===== src/rtl/uart_tx_frame.sv =====
// UART transmit framer: configurable width, oversample, parity, stop bits,
// valid/ready input and line-break generation.
module uart_tx_frame #(
  parameter int DATA_W     = 8,
  parameter int OS_RATE    = 16,
  parameter int PARITY_EN  = 0,
  parameter int PARITY_ODD = 0,
  parameter int STOP_BITS  = 1
) (
  input  logic              clk_tf,
  input  logic              rst_tf,
  input  logic [DATA_W-1:0] tx_data,
  input  logic              tx_valid,
  output logic              tx_ready,
  input  logic              tx_break,
  output logic              transmitter_tx,
  output logic              tx_busy,
  output logic              tx_done
);

  localparam int OSW = $clog2(OS_RATE);
  localparam int BCW = $clog2(DATA_W + 1);

  localparam logic [OSW-1:0] OS_LAST  = OSW'(OS_RATE - 1);
  localparam logic [BCW-1:0] BIT_LAST = BCW'(DATA_W - 1);
  localparam logic           STOP_LAST = (STOP_BITS == 2);

  localparam logic [2:0] S_IDLE   = 3'd0;
  localparam logic [2:0] S_START  = 3'd1;
  localparam logic [2:0] S_DATA   = 3'd2;
  localparam logic [2:0] S_PARITY = 3'd3;
  localparam logic [2:0] S_STOP   = 3'd4;
  localparam logic [2:0] S_BREAK  = 3'd5;

  logic [2:0]        state;
  logic [OSW-1:0]    os_cnt;
  logic [BCW-1:0]    bit_cnt;
  logic              stop_cnt;
  logic [DATA_W-1:0] shreg;
  logic              par_bit;
  logic              framed;
  logic              line;
  logic              bit_end;

  assign bit_end        = (os_cnt == OS_LAST);
  assign tx_ready       = (state == S_IDLE) && !rst_tf;
  assign tx_busy        = (state != S_IDLE);
  assign transmitter_tx = line;

  always_ff @(posedge clk_tf) begin
    if (rst_tf) begin
      state    <= S_IDLE;
      os_cnt   <= '0;
      bit_cnt  <= '0;
      stop_cnt <= 1'b0;
      shreg    <= '0;
      par_bit  <= 1'b0;
      framed   <= 1'b0;
      line     <= 1'b1;
      tx_done  <= 1'b0;
    end else begin
      tx_done <= 1'b0;
      // IDLE and BREAK hold the oversample counter at zero
      if (state != S_IDLE && state != S_BREAK) begin
        os_cnt <= bit_end ? '0 : os_cnt + 1'b1;
      end
      case (state)
        S_IDLE: begin
          if (tx_break) begin
            state <= S_BREAK;
            line  <= 1'b0;
          end else if (tx_valid && tx_ready) begin
            state   <= S_START;
            line    <= 1'b0;
            shreg   <= tx_data;
            par_bit <= (^tx_data) ^ (PARITY_ODD != 0);
            framed  <= 1'b1;
          end
        end
        S_START: begin
          if (bit_end) begin
            state   <= S_DATA;
            line    <= shreg[0];
            bit_cnt <= '0;
          end
        end
        S_DATA: begin
          if (bit_end) begin
            if (bit_cnt == BIT_LAST) begin
              if (PARITY_EN != 0) begin
                state <= S_PARITY;
                line  <= par_bit;
              end else begin
                state    <= S_STOP;
                line     <= 1'b1;
                stop_cnt <= 1'b0;
              end
            end else begin
              shreg   <= shreg >> 1;
              line    <= shreg[1];
              bit_cnt <= bit_cnt + 1'b1;
            end
          end
        end
        S_PARITY: begin
          if (bit_end) begin
            state    <= S_STOP;
            line     <= 1'b1;
            stop_cnt <= 1'b0;
          end
        end
        S_STOP: begin
          if (bit_end) begin
            if (stop_cnt == STOP_LAST) begin
              state   <= S_IDLE;
              tx_done <= framed;
              framed  <= 1'b0;
            end else begin
              stop_cnt <= 1'b1;
            end
          end
        end
        S_BREAK: begin
          if (!tx_break) begin
            state    <= S_STOP;
            line     <= 1'b1;
            stop_cnt <= 1'b0;
            framed   <= 1'b0;
          end
        end
        default: begin
          state <= S_IDLE;
          line  <= 1'b1;
        end
      endcase
    end
  end

endmodule


===== config.mk =====
export PLATFORM = ihp-sg13g2
export DESIGN_NAME = uart_tx_frame
export DESIGN_NICKNAME = d
export VERILOG_FILES = /design/src/rtl/uart_tx_frame.sv
export SDC_FILE = /design/constraint.sdc
export NUM_CORES = 1
export LEC_CHECK = 0
export ABC_AREA = 1
export BUFFER_PORTS_ARGS = -buffer_cell sg13g2_buf_2
export CAP_MARGIN = 10
export CORE_AREA = 17 17 96 99
export CTS_CLUSTER_SIZE = 5
export DETAILED_ROUTE_END_ITERATION = 8
export DIE_AREA = 0 0 113 116
export GPL_TIMING_DRIVEN = 0
export PLACE_DENSITY = 0.59
export SYNTH_ARGS = -nofsm -noshare
export SYNTH_HDL_FRONTEND = slang
export SYNTH_SLANG_ARGS = --single-unit
export TNS_END_PERCENT = 50

===== constraint.sdc =====
create_clock -name clk_tf -period 1.06 [get_ports clk_tf]
set_input_delay 0.212 -clock clk_tf [delete_from_list [all_inputs] [get_ports clk_tf]]
set_output_delay 0.212 -clock clk_tf [all_outputs]
set_load 0.005 [all_outputs]

Yosys cells after proc, flatten, opt, wreduce, memory -nomap -nowiden. Cells that the tools add are included. Widths: inputs -> output; s select.

Bits in read-only memories: 0. Word-level logic and storage cells: 88. Output and inout bits: 4. Memories: 0. Flip-flop bits (word level): 23. Latch bits: 0. Bits in writable memories: 0. Input bits: 12.

$add $sub $neg: 2. Bitwise operators: 2. Shift-type cells: 0. Reduce and logical (&&, ||, !) cells: 17. Multiplexer cells: 40. $mul: 0. Equality and inequality tests: 19. Divide/modulo/power cells: 0. Magnitude comparators: 0.

Operators with widths (number): $mux 8 (4); $mux 3 (9); $ne 2x2->1 const B (9); $pmux 3 s6 (1); $reduce_and 6->1 (3); $mux 1 (17); $mux 4 (4); $pmux 8 s2 (1); $add 4x1->4 const B (2); $pmux 4 s2 (1); $reduce_and 8->1 (1); $eq 3x2->1 const B (2); $eq 3x3->1 const B (2); $pmux 1 s6 (1); $reduce_bool 3->1 (2); $reduce_and 5->1 (1); $eq 4x3->1 const B (1); $eq 4x4->1 const B (1); $pmux 1 s4 (1); $reduce_and 4->1 (1); $reduce_bool 2->1 (2); $reduce_bool 4->1 (1); $reduce_or 4->1 (1); $eq 3x1->1 const B (1); 8 further kinds (11).

Longest topological paths before layout. Gate-level depths: netlist of run 1.

Depth in word-level cells: 6. Mapped depth: 9. Depth with buffers taken out: 9.

Worst setup path after synthesis of run 1. No wires, ideal clock.

Path type: register -> register. Start: register state[1]. End: register shreg[0]. Setup slack: 0.100 ns. Buffers on the path: 1. Data required time: 0.943 ns. Data arrival time: 0.843 ns. Cell stages (with the launch flop): 9. Setup time: 0.117 ns. Period minus slack after synthesis: 0.960 ns. Cells stage by stage: dfrbpq_1 nor2_2 nand2_2 a21oi_2 nor2b_2 and2_1 buf_8 nor2_2 nor2_1.

Word-level cells in the longest chain between the ends: 5. Elaborated cells between the ends (all ways): 11. Classes of those cells: 5 x eq/ne; 1 x mux; 5 x reduce/logical.

Ends and longest elaborated chain: from (decl) (line 35) `logic [2:0] state;`; from (signal assigned) (line 52) `state <= S_IDLE;`; from (signal assigned) (line 70) `state <= S_BREAK;`; from (signal assigned) (line 73) `state <= S_START;`; $logic_not 3->1 (line 46, 67); $logic_and 1x1->1 (line 46) `assign tx_ready = (state == S_IDLE) && !rst_tf;`; $logic_and 1x1->1 (line 72) `end else if (tx_valid && tx_ready) begin`; $ne 2x1->1 (no line); $reduce_and 5->1 (no line); to (signal assigned) (line 75) `shreg <= tx_data;`; to (signal assigned) (line 99) `shreg <= shreg >> 1;`; to (decl) (line 39) `logic [DATA_W-1:0] shreg;`.

Several ways; a longest one is shown, not always the timed one. A chain may end at the register's enable or synchronous reset.

Worst setup path in the final report of run 1.
Start: register state[0]. End: register state[1].

Word-level cells in the longest chain between the ends: 5. Elaborated cells between the ends (all ways): 18. Classes of those cells: 13 x eq/ne; 1 x mux; 4 x reduce/logical.

Ends and longest elaborated chain (line): $logic_not 3->1 (46, 67); $logic_and 1x1->1 (46); $logic_and 1x1->1 (72); $ne 3x2->1 (no line); $reduce_and 8->1 (no line).

Several ways; a longest one is shown, not always the timed one.

==> results of run 1 <==
synthesized netlist by cell type (2+ instances only):
| master | count | share of area [%] |
|---|---|---|
| nand2_1 | 34 | 10 |
| nor2_1 | 28 | 8.5 |
| dfrbpq_1 | 22 | 45 |
| nand3_1 | 15 | 5.7 |
| a21oi_1 | 14 | 5.3 |
| nor2b_1 | 13 | 4.9 |
| inv_1 | 12 | 2.7 |
| nor2_2 | 11 | 5.0 |
| nor3_1 | 7 | 2.7 |
| o21ai_1 | 6 | 2.3 |
| nand2_2 | 4 | 1.8 |
| and2_1 | 2 | 0.76 |
per-layer routing:
layer / vias to the layer above / track usage, %
Metal1: 708 / -
Metal2: 512 / 11.6
Metal3: 23 / 7.70
Metal4: 0 / 0
Metal5: - / 0
final cells by class:
class / count / area share, %
Multi-Input combinational cell: 138 / 40.1
Buffer: 3 / 1.24
Sequential cell: 22 / 33.8
Clock inverter: 2 / 0.337
Tie cell: 22 / 4.94
Clock buffer: 5 / 2.25
Timing Repair Buffer: 45 / 14.9
Inverter: 13 / 2.53
metrics by stage:
stage,instance area [um^2],cells,hold slack (ns)
floorplan,2540,199,0.263
global placement,2680,214,0.276
detailed placement,2720,220,0.277
CTS,3020,245,0.196
global route,3230,250,0.195
finish,3230,250,0.209
repair_timing:
action,CTS,global route
setup buffers,19,8
gates resized for setup,22,38
setup endpoints to repair,17,23
pin swaps,4,12
hold buffers,0,0
state kept, by name (all words and copies together), names as in the netlist:
name	flops
tx_done	1
framed	1
bit_cnt	4
shreg	8
transmitter_tx	1
state	3
os_cnt	4
cells in the final DEF (no fill, tap or decap):
| cell | instances |
|---|---|
| a21oi_1 | 13 |
| a21oi_2 | 2 |
| and2_1 | 2 |
| and3_1 | 1 |
| buf_1 | 20 |
| buf_2 | 19 |
| buf_4 | 6 |
| buf_8 | 8 |
| dfrbpq_1 | 15 |
| dfrbpq_2 | 7 |
| inv_1 | 11 |
| inv_2 | 3 |
| inv_4 | 1 |
| nand2_1 | 23 |
| nand2_2 | 15 |
| nand2b_1 | 1 |
| nand3_1 | 15 |
| nor2_1 | 16 |
| nor2_2 | 23 |
| nor2b_1 | 10 |
| nor2b_2 | 4 |
| nor3_1 | 5 |
| nor3_2 | 2 |
| o21ai_1 | 6 |
| tiehi | 22 |
kinds of logic (layout without fill, tap and decap cells):
group / after synthesis / count (layout) / synth area share [%]
simple gates: 117 / 117 / 41.1
flops: 22 / 22 / 45.1
buf+inv: 17 / 68 / 5.31
other cells: 1 / 22 / 0.303
compound gates: 21 / 21 / 8.19
critical path, cell delays in order, from the launching register on:
cell	delay, ns
dfrbpq_2	0.21
buf_8	0.08
nor2_2	0.06
buf_2	0.11
nor2_2	0.04
nand2_2	0.03
nand2_2	0.04
nor2_2	0.13
nand2_2	0.11
nand2_2	0.04
nor2b_2	0.09
worst max-delay path by stage:
| stage | start | end | slack, ns | depth (start not counted) |
|---|---|---|---|---|
| after global placement | rst_tf | shreg[7] | -0.10 | 8 |
| after detailed placement | state[0] | shreg[5] | -0.31 | 11 |
| after CTS | state[0] | tx_ready | -0.009 | 6 |
| after floorplan | state[1] | shreg[0] | 0.1 | 8 |
| final | state[0] | state[1] | -0.02 | 10 |
| after global routing | state[0] | state[1] | -0.10 | 10 |
power groups by stage:
stage                     sequential [mW]  combinational [mW]  clock, mW
after global routing                 1.50                1.73      0.434
after CTS                            1.48                1.31      0.394
final                                1.49                1.57      0.380
after detailed placement             1.50                1.05          0
after floorplan                      1.48               0.823          0
after global placement               1.50                1.03          0
==> results by stage, run 1 <==
Status:
- The final reports fail on negative setup slack.
- The flow ran to the end, but the final reports show violations.

Logic synthesis:
- Summing every instance area after synthesis gives 0.00239 mm^2.
- For this run, the number of Yosys warnings is 1.
- The most used flip-flop cell after synthesis is dfrbpq_1.
- The per-instance average area after synthesis is 13.4 um^2.
- The distinct cell type count of the synthesized netlist is 22.
- For this run, the register share of the synthesized area comes to ~45%.
- The synthesis-stage register bit count is 22.
- The cell count after synthesis came out at around 180.

Clock tree:
- The clock passes through at most 2 buffers.
- The total clock buffers created by CTS is 5.
- The clock net in this run drives a total of 22 sinks.
- The clock tree root driver cell is buf_4.
- The H-tree generated during clock tree synthesis spans 2 levels.
- The clock tree from TritonCTS is done.
- The worst-skew pair later-pin latency is between 0.15 and 0.2 ns.
- The clock-pin slew reported for the worst setup and hold paths after clock tree synthesis is around 0.05 ns.

Worst setup path:
- The startpoint type of the worst setup path is a flop.
- For the worst flop-to-flop path, the logic depth is 10.
- Data on the critical path is required at its endpoint by between 1 and 1.5 ns.
- The type of the setup path with the least slack is reg2reg.
- The nature of the critical path endpoint is a flop.
- Data arrives at the worst endpoint at about 1.2 ns.
- The startpoint of the worst-slack reg-to-reg timing path is state[0].
- The biggest fanout along the worst timing path is 6.
- The endpoint identified for the worst register-to-register timing path is state[1].
- Across all register-to-register paths, the minimum setup slack is -0.02 ns.

Route:
- The final layout contains routed wiring with a total length of ~4.4 mm.
- In the detailed route, the total length drawn on Metal3 is approximately 1.8 mm.
- The count of vias placed by the detailed router is between 1000 and 1500.
- The pre-antenna-repair detailed-routing pass consisted of 4 iterations.
- The routed wirelength normalized by instance count is 17.7 um.
- The Metal2 layer wirelength in the final routing is 2.50 mm.
- In the routed design, unresolved DRC markers number 0.
- For this block, the initial DRC count from the detailed router was between 80 and 90.
- After detailed routing, the Metal4 layer carries roughly 110 um of wire.
- Routed signal wires occupy layers up through Metal4.
- The count of nets left with antenna violations once routing finished came out at 0.
- After detailed routing, the number of vias per cell comes to just under 5.

Cells and area:
- In the final layout, the multi-input gates occupy approximately 0.0013 mm^2.
- The area growth from synthesis to layout is 35.1%.
- Once layout is complete, the utilization of the core stands at between 50 and 60%.
- The repair_antennas step left the layout with diodes totalling 0.
- The area of all sequential standard cells is around 0.0011 mm^2.
- After filler insertion, the fill cell instance count of the layout stands at about 410.
- The net total in the final layout is 262.
- The post-route netlist has approximately 36% of its cells at a drive strength greater than 1.

Die:
- The core area is around 0.0062 mm^2.
- Once the floorplan was initialized, standard cells occupied between 30% and 40% of the core.
- During tapcell insertion the tool placed 0 well taps.
- The floorplan die width is 113 um.
- The vertical extent of the die is between 100 and 150 um.
- After floorplanning, the core was divided into 21 placement rows.
- 16 I/O pins were placed.
- The die covers approximately 0.013 mm^2.

Timing:
- The final critical path time including I/O delays and setup is approximately 1.1 ns.
- The worst max-slew margin expressed relative to the limit is between 90% and 100%.
- The slack of the critical path is -0.0200 ns.
- The total of endpoints with negative setup slack in the final report is 12.
- Setup repair after global routing could not meet its margin everywhere.
- The setup TNS is -0.133 ns.
- The number of endpoints with negative hold slack in the final report is 0.
- The count of pins over their slew limit came to 0.
- The max-fanout violation count came to 0.
- For the final database, setup skew stands at a little under 0.003 ns.
- At the pin with the least slew margin, the transition time is approximately 0.18 ns.
- The period utilization is 102%.
- Static timing analysis puts the maximum clock frequency at between 0.9 and 1 GHz.

GRT:
- The initial antenna violation count is 0.
- Global routing used 4.74% of the available tracks.
- The pin count of the biggest net entering global routing is 9.
- The global-route congestion overflow total is 0.
- The number of global-route vias before repair is roughly 1200.
- The wire length of the first global-routing pass is approximately 6.9 mm.

Hold path:
- The worst hold path terminates at bit_cnt[0].
- The class of the tightest hold or removal check is in2reg.
- The source of the worst hold timing path is rst_tf.
- The worst hold path was traced through 2 stages.

Power and ir drop:
- For this design the ratio of total power to cell area is ~1100 mW/mm^2.
- The fraction of power consumed by the clock network is a little over a tenth.
- The worst ir drop on vdd is ~12000 uV.
- The portion of total power attributed to sequential cells is 43.3%.
- Total power for the finished layout comes to 3.43 mW.
- The net load switching power is 1.03 mW.
- Cell internal power was estimated by the tool at 2.40 mW.
- The share of total power dissipated in combinational logic is 45.6%.
- In this run switching power makes up between 30 and 40% of total power.
- Summed over all cells, the static leakage comes to between 150 and 200 nW.

Placement:
- Before CTS, the worst setup slack after placement is -0.314 ns.
- Input and output buffers added on the ports amount to 15.
- The half-perimeter wire length of the detailed placement result is approximately 3.0 mm.
- The congestion estimate from routability-driven global placement came to roughly 0.46.

Flow run:
- The max-cap violation count is 0.
Power figures use the tool's default switching activity.
==> run 2, diff against run 1 <==
- ABC_AREA: 1 -> unset
- CORE_AREA: 17 17 96 99 -> 17 17 97 100
- DIE_AREA: 0 0 113 116 -> 0 0 114 117
- clock period: 1.06 -> 1.2 ns (I/O delays scaled with it)
==> results by stage, run 2 <==
Status:
- The flow ran to the end, and the final reports show no timing, DRC or antenna violations.

Route:
- After detailed routing, the number of remaining DRC violations is 0.
- The routed wirelength normalized by instance count is 21.5 um.
- The detailed router put a total of about 2.4 mm of wire on Metal2.
- The pre-antenna-repair detailed-routing pass consisted of 4 iterations.
- The count of vias placed by the detailed router is 1289.
- The routed design uses around 180 um of Metal4 wire.
- The ratio of routed vias to standard cells is approximately 5.9.
- The routed length on Metal3 is between 2 and 2.5 mm.
- After detailed routing, the total wire length is between 4 and 5 mm.
- The count of routing violations after the opening detailed-route iteration is 94.
- The count of nets left with antenna violations after detail routing is 0.

Power and ir drop:
- IR analysis of the VDD net gives a maximum drop of just over 7000 uV.
- Summing internal, switching and leakage power gives approximately 1.7 mW.
- The total power per unit cell area is between 500 and 600 mW/mm^2.
- For this design the static power due to leakage is 219 nW.

GRT:
- The wire length of the first global-routing pass is between 7 and 8 mm.
- The global-route Metal4 utilization is 0%.
- The number of global-route vias before repair is 1299.
- The Metal2 routing resource usage after global routing is between 10% and 20%.
- In the global route stage, overall resource usage came out at under 10%.
- After global routing the overflow that remains totals 0.
- The global routing stage identified its most utilized layer as Metal2.
- Entering global routing, the biggest net connects 9 pins.
- The Metal3 track demand over resource is about 8.3%.
- The initial antenna violation count came to 0.

Die:
- The area of the die is around 0.013 mm^2.
- The flow inserted 0 tap cells.
- In this run the vertical extent of the chip is ~120 um.
- The floorplan die width is 114 um.
- The row count is 21.
- The core region is 0.00633 mm^2.
- For this design the top-level I/O count stands at 16.
- The effective utilization at floorplan is 38.8%.

Hold path:
- The path class of the tightest hold or removal check is reg2reg.

Logic synthesis:
- Each instance of the synthesized netlist takes up on average 15.0 um^2.
- After synthesis, the cell types taking the most area are dfrbpq_1, a21oi_1, mux2_1.
- Counting instances in the post-synthesis netlist gives the leading cell types as dfrbpq_1, a21oi_1, nand2_1.
- Of the post-synthesis cell area, the dominant cell type holds a little over two fifths.
- After synthesis the cells add up to approximately 0.0025 mm^2.
- The prevailing post-synth register cell is dfrbpq_1.
- The synthesized design contains 22 register bits.
- Synthesis produced ~160 cells.
- In the post-synthesis netlist, the cell with the most instances is dfrbpq_1.
- Counting distinct cell types in the post-synthesis netlist gives 28.
- The largest total area in the synthesized netlist belongs to dfrbpq_1.
- For this run, the number of Yosys warnings is 1.
- The portion of the post-synthesis area used by sequential elements is between 40% and 50%.

Clock tree:
- The clock tree root driver cell is buf_4.
- The number of H-tree levels is 2.
- The number of sinks driven by the clock tree is 22.
- Buffers inserted during clock tree synthesis total 5.
- The clock tree from TritonCTS is done.
- In this run, post-CTS hold repair placed 0 buffers.
- The clock passes through at most 2 buffers.
- The worst-skew pair later-pin latency is 0.19 ns.
- The clock-pin slew reported for the worst setup and hold paths after clock tree synthesis is roughly 0.04 ns.

Worst setup path:
- Grouping stages by cell kind, the critical path spends the most delay in buffers and inverters.
- The biggest fanout along the worst timing path is 8.
- The signal on the critical path passes through buf_4 > buf_8 > nor4_2 > buf_2.
- The data required time at the worst endpoint is about 0.96 ns.
- The delay contributed by the slowest stage of the critical path is around 0.21 ns.
- The critical path is of the reg2out type.
- The standard cell with the maximum stage delay on the critical path is nor4_2.
- Data arrives at the worst endpoint at between 0.8 and 0.9 ns.
- The nature of the critical path endpoint is an output pin.
- Together, buffers and inverters on the worst path number 3.
- The worst setup path is launched from a flop.

Placement:
- After detailed placement, the design holds a cell count of around 210.
- Detailed placement ended at an HPWL of 3.61 mm.
- Buffers placed on the I/O ports in this run total 14.
- The cell area after placement is between 0.002 and 0.003 mm^2.
- Routability-driven placement finished with a final weighted congestion of ~0.50.
- Before CTS, the worst setup slack after placement is -0.0334 ns.

Cells and area:
- The net total in the final layout is 232.
- The number of antenna diodes in the final layout is 0.
- shreg holds more flip-flops than any other register.
- The finished layout holds 220 standard cells, fillers aside.
- The top cell types in the final layout, fill and taps aside, are tiehi, dfrbpq_1, buf_2.
- The flip-flop count of the largest register after layout is 8.
- The summed area of non-filler cells in the final layout is 0.00295 mm^2.
- The largest registers in the layout are shreg: 8 flops, bit_cnt: 4 flops, os_cnt: 4 flops.
- The layout-stage area growth over the synthesis result is 20.3%.
- Measured on the finished design, the core utilization comes to 46.7%.
- Leaving out fill and tap cells, the most frequent cell in the layout is tiehi.
- The post-route netlist has roughly 15% of its cells at a drive strength greater than 1.

Timing:
- The slew at the pin closest to its max-slew limit is around 0.29 ns.
- The worst path uses ~93% of the clock period.
- The slack of the critical path is about 0.079 ns.
- In this run the tightest slew margin relative to its limit is 88.6%.
- The count of pins over their slew limit was 0.
- The worst clock skew on the final layout is ~0.0027 ns.
- The max-fanout violation count came to 0.
- Setup violations remaining at the end of the flow were counted as 0.
- The final critical path time including I/O delays and setup is around 1.1 ns.
- Setup repair after global routing left no endpoint under its margin.
- Static timing analysis puts the maximum clock frequency at 0.892 GHz.
- The number of endpoints with negative hold slack in the final report is 0.

Flow run:
- Max-cap violations in this run came to 0.
run 2: cell count changes after synthesis, sizes merged, moves of 5 or more:
cell	previous run	this run
o21ai	6	12
a21o	0	5
nand2	38	15
nand2b	1	14
nor2	39	10
mux2	0	7
buf	4	10
nand3	15	4
nor3	7	2
run 2: layout make-up:
type / instances / area (um^2)
fill: 398 / 3370
multi-input combinational: 122 / 1240
sequential: 22 / 1080
timing repair buffer: 28 / 252
tie: 22 / 160
buffer: 10 / 90.7
clock buffer: 5 / 72.6
inverter: 9 / 49.0
clock inverter: 2 / 10.9
run 2: final timing paths:
check	to	cells past startpoint	slack, ns	start
max	tx_ready	4	0.08	state[2]
min	tx_done	2	0.28	framed
max reg2reg	bit_cnt[2]	6	0.11	state[1]
min reg2reg	tx_done	2	0.28	framed
run 2: stage by stage:
step | setup TNS, ns | hold WS [ns]
global route | 0 | 0.288
CTS | 0 | 0.281
detailed placement | -0.166 | 0.268
global placement | 0 | 0.271
floorplan | 0 | 0.259
finish | 0 | 0.283
run 2: cell families after synthesis:
logic type                after synthesis  synth area share (%)
DFF                                    22                  43.9
AOI/OAI and AO/OA                      42                  17.1
xor gates and xnor gates                2                  1.18
and+or+nand+nor                        71                  26.6
other                                   1                 0.296
buffers and inverters                  19                  5.69
muxes                                   7                  5.17
run 2: per-layer routing:
layer | vias up | share of wire, %
Metal2 | 571 | 51
Metal3 | 43 | 45
Metal4 | 0 | 3.8
Metal5 | - | 0
Metal1 | 675 | -
run 2: report_power, final:
| group | total, mW | internal, mW | switching [mW] |
|---|---|---|---|
| clock network | 0.329 | 0.159 | 0.170 |
| logic | 0.274 | 0.129 | 0.146 |
| registers | 1.09 | 1.06 | 0.0263 |
| total | 1.69 | 1.35 | 0.342 |
run 2: worst min-delay path: cells and delay by family, from the launching register on:
kind | cells | cell delay, ns
flops | 1 | 0.18
buf+inv | 1 | 0.03
simple gates | 1 | 0.03
run 2: timing repair:
action                     CTS  global route
gates cloned                 0             0
gates resized for setup      4             5
setup buffers                0             6
setup endpoints to repair   10            14
pin swaps                    1             2
==> run 3, diff against run 2 <==
- PLACE_DENSITY: 0.59 -> unset
- PLACE_DENSITY_LB_ADDON: unset -> 0.08
- SKIP_LAST_GASP: unset -> 1
==> results by stage, run 3 (same netlist as run 2, synthesis figures left out) <==
Clock tree:
- The clock tree root driver cell is buf_4.
- The worst-skew pair later-pin latency is approximately 0.2 ns.
- The number of clock buffers added by TritonCTS is 5.
- The clock tree from TritonCTS is done.
- The H-tree was split into 2 levels.
- The number of buffers on the longest clock path is 2.
- After clock tree synthesis, the clock-pin slew on the worst setup and hold paths is about 0.050 ns.
- The number of sinks driven by the clock tree is 22.

Cells and area:
- The top cell types in the final layout, fill and taps aside, are tiehi, dfrbpq_1, buf_2.
- The register with the most flip-flops in the layout has 8 of them.
- The final core area utilization is between 40 and 50%.
- The area growth from synthesis to layout is 19.6%.
- The post-route netlist has between 15 and 20% of its cells at a drive strength greater than 1.
- The most frequent standard cell in the layout excluding fill and tap cells is tiehi.
- The register containing the most flip-flops in the final layout is shreg.
- The filler-free cell count of the finished design is around 220.
- The largest registers in the layout are shreg: 8 flops, bit_cnt: 4 flops, os_cnt: 4 flops.
- For this run, the post-layout net count is between 200 and 250.
- The number of antenna repair diodes is 0.
- After routing the design area is 0.00294 mm^2.

Power and ir drop:
- The total power per unit cell area is 580 mW/mm^2.
- The static leakage is approximately 220 nW.
- The worst ir drop on vdd is 4230 uV.

Die:
- The core area is around 0.0063 mm^2.
- Row generation in the floorplan step produced 21 rows.
- The floorplan step defined a die boundary enclosing 0.0133 mm^2.
- The flow inserted 0 tap cells.
- The initial utilization of the core area, before any placement, comes to between 30 and 40%.
- Measured along the x axis, the die boundary spans around 110 um.
- From bottom edge to top edge, the die measures 117 um.
- For this design the top-level I/O count stands at 16.

Worst setup path:
- Data arrives at the worst endpoint at between 1 and 1.5 ns.
- The nature of the critical path endpoint is a flop.
- The worst setup path is launched from a flop.
- The data required time at the worst endpoint is ~1.3 ns.
- The critical path in this run is classified as reg2reg.
- The biggest fanout along the worst timing path is 8.

Timing:
- Setup repair after global routing left no endpoint under its margin.
- The final critical path time including I/O delays and setup is 1.13 ns.
- In this run the tightest slew margin relative to its limit is between 80% and 90%.
- For the final database, setup skew stands at 0.00692 ns.
- The number of endpoints with negative hold slack in the final report was 0.
- The count of pins over their slew limit is 0.
- Derived from the worst setup path, the maximum achievable clock frequency is just under 0.9 GHz.
- The max-fanout violation count is 0.
- The total of endpoints with negative setup slack in the final report is 0.
- The period utilization is 93.9%.
- For the pin with the worst max-slew slack, the measured transition is between 0.3 and 0.4 ns.

GRT:
- For this run the aggregate overflow at the end of global routing stands at 0.
- The first global-routing pass estimated 7.99 mm of wire.
- Across every metal layer, demand over resource in global routing totals ~5.4%.
- The initial antenna violation count is 0.
- The pin count of the biggest net entering global routing is 9.
- The number of global-route vias before repair is between 1000 and 1500.

Hold path:
- The class of the tightest hold or removal check is in2reg.

Route:
- The ratio of routed vias to standard cells is approximately 6.
- The first detailed-routing pass ran for 4 iterations.
- The routed wirelength normalized by instance count is roughly 23 um.
- The count of nets left with antenna violations once routing finished came out at 0.
- The routed design has between 4 and 5 mm of wire.
- The post-route DRC violation count is 0.
- The count of vias placed by the detailed router is 1308.
- For this block, the initial DRC count from the detailed router was ~100.

Placement:
- At the end of routability-driven placement, the weighted congestion stood at between 0.4 and 0.5.
- The half-perimeter wire length of the detailed placement result is between 3 and 4 mm.
- Including well taps, the total number of placed cells is around 210.
- The number of port buffers is 14.
- The cell area after placement is about 0.0028 mm^2.

Flow run:
- Max-cap violations in this run came to 0.

Status:
- The flow ran to the end, and the final reports show no timing, DRC or antenna violations.
## run 3: cell count changes in the layout (fill, tap and decap cells not counted), sizes merged
cell | previous run | this run
buf | 43 | 41
## run 3: final cells by class
class	instances	area [um^2]
tie	22	160
buffer	10	90.7
timing repair buffer	26	236
multi-input combinational	122	1240
inverter	9	49.0
sequential	22	1080
clock inverter	2	10.9
clock buffer	5	72.6
fill	411	3390
## run 3: path summary, 6_finish.rpt
check             start        end  slack [ns]  cells past startpoint
max            state[2]  os_cnt[3]        0.07                      6
min          tx_data[7]   shreg[7]        0.27                      3
max reg2reg    state[2]  os_cnt[3]        0.07                      6
min reg2reg      framed    tx_done        0.31                      2
## run 3: power by group
part           switching [mW]  internal, mW
combinational           0.153         0.131
clock                   0.175         0.159
sequential             0.0262          1.06
total                   0.354          1.35
## run 3: worst max-delay path, stage by stage (launching register included)
cell and delay (ns):
dfrbpq_1 0.18, buf_4 0.09, buf_4 0.11, xor2_1 0.09, o21ai_1 0.29, or3_1 0.17, a21oi_1 0.05
## run 3: per-layer routing
metal | routed length [um] | part of all wire (%) | track usage (%) | vias to the layer above
Metal1 | - | - | - | 671
Metal2 | 2770 | 56 | 14.0 | 609
Metal3 | 2060 | 42 | 8.14 | 28
Metal4 | 120 | 2.4 | 0 | 0
Metal5 | 0 | 0 | 0 | -
## run 3: stage by stage
stage | total power [mW] | setup TNS [ns] | hold WS [ns] | setup WS, ns
after floorplan | 1.27 | 0 | 0.259 | 0.240
after global placement | 1.34 | 0 | 0.281 | 0.0175
after detailed placement | 1.35 | -0.00225 | 0.280 | -0.00225
after CTS | 1.70 | -0.0181 | 0.269 | -0.0151
after global routing | 1.78 | 0 | 0.274 | 0.00183
final | 1.70 | 0 | 0.274 | 0.0726
## run 3: repair_timing
item                       in CTS  in global routing
gates resized for setup         4                  7
setup endpoints to repair      11                 21
pin swaps                       1                  2
hold buffers                    0                  0
setup buffers                   2                  2
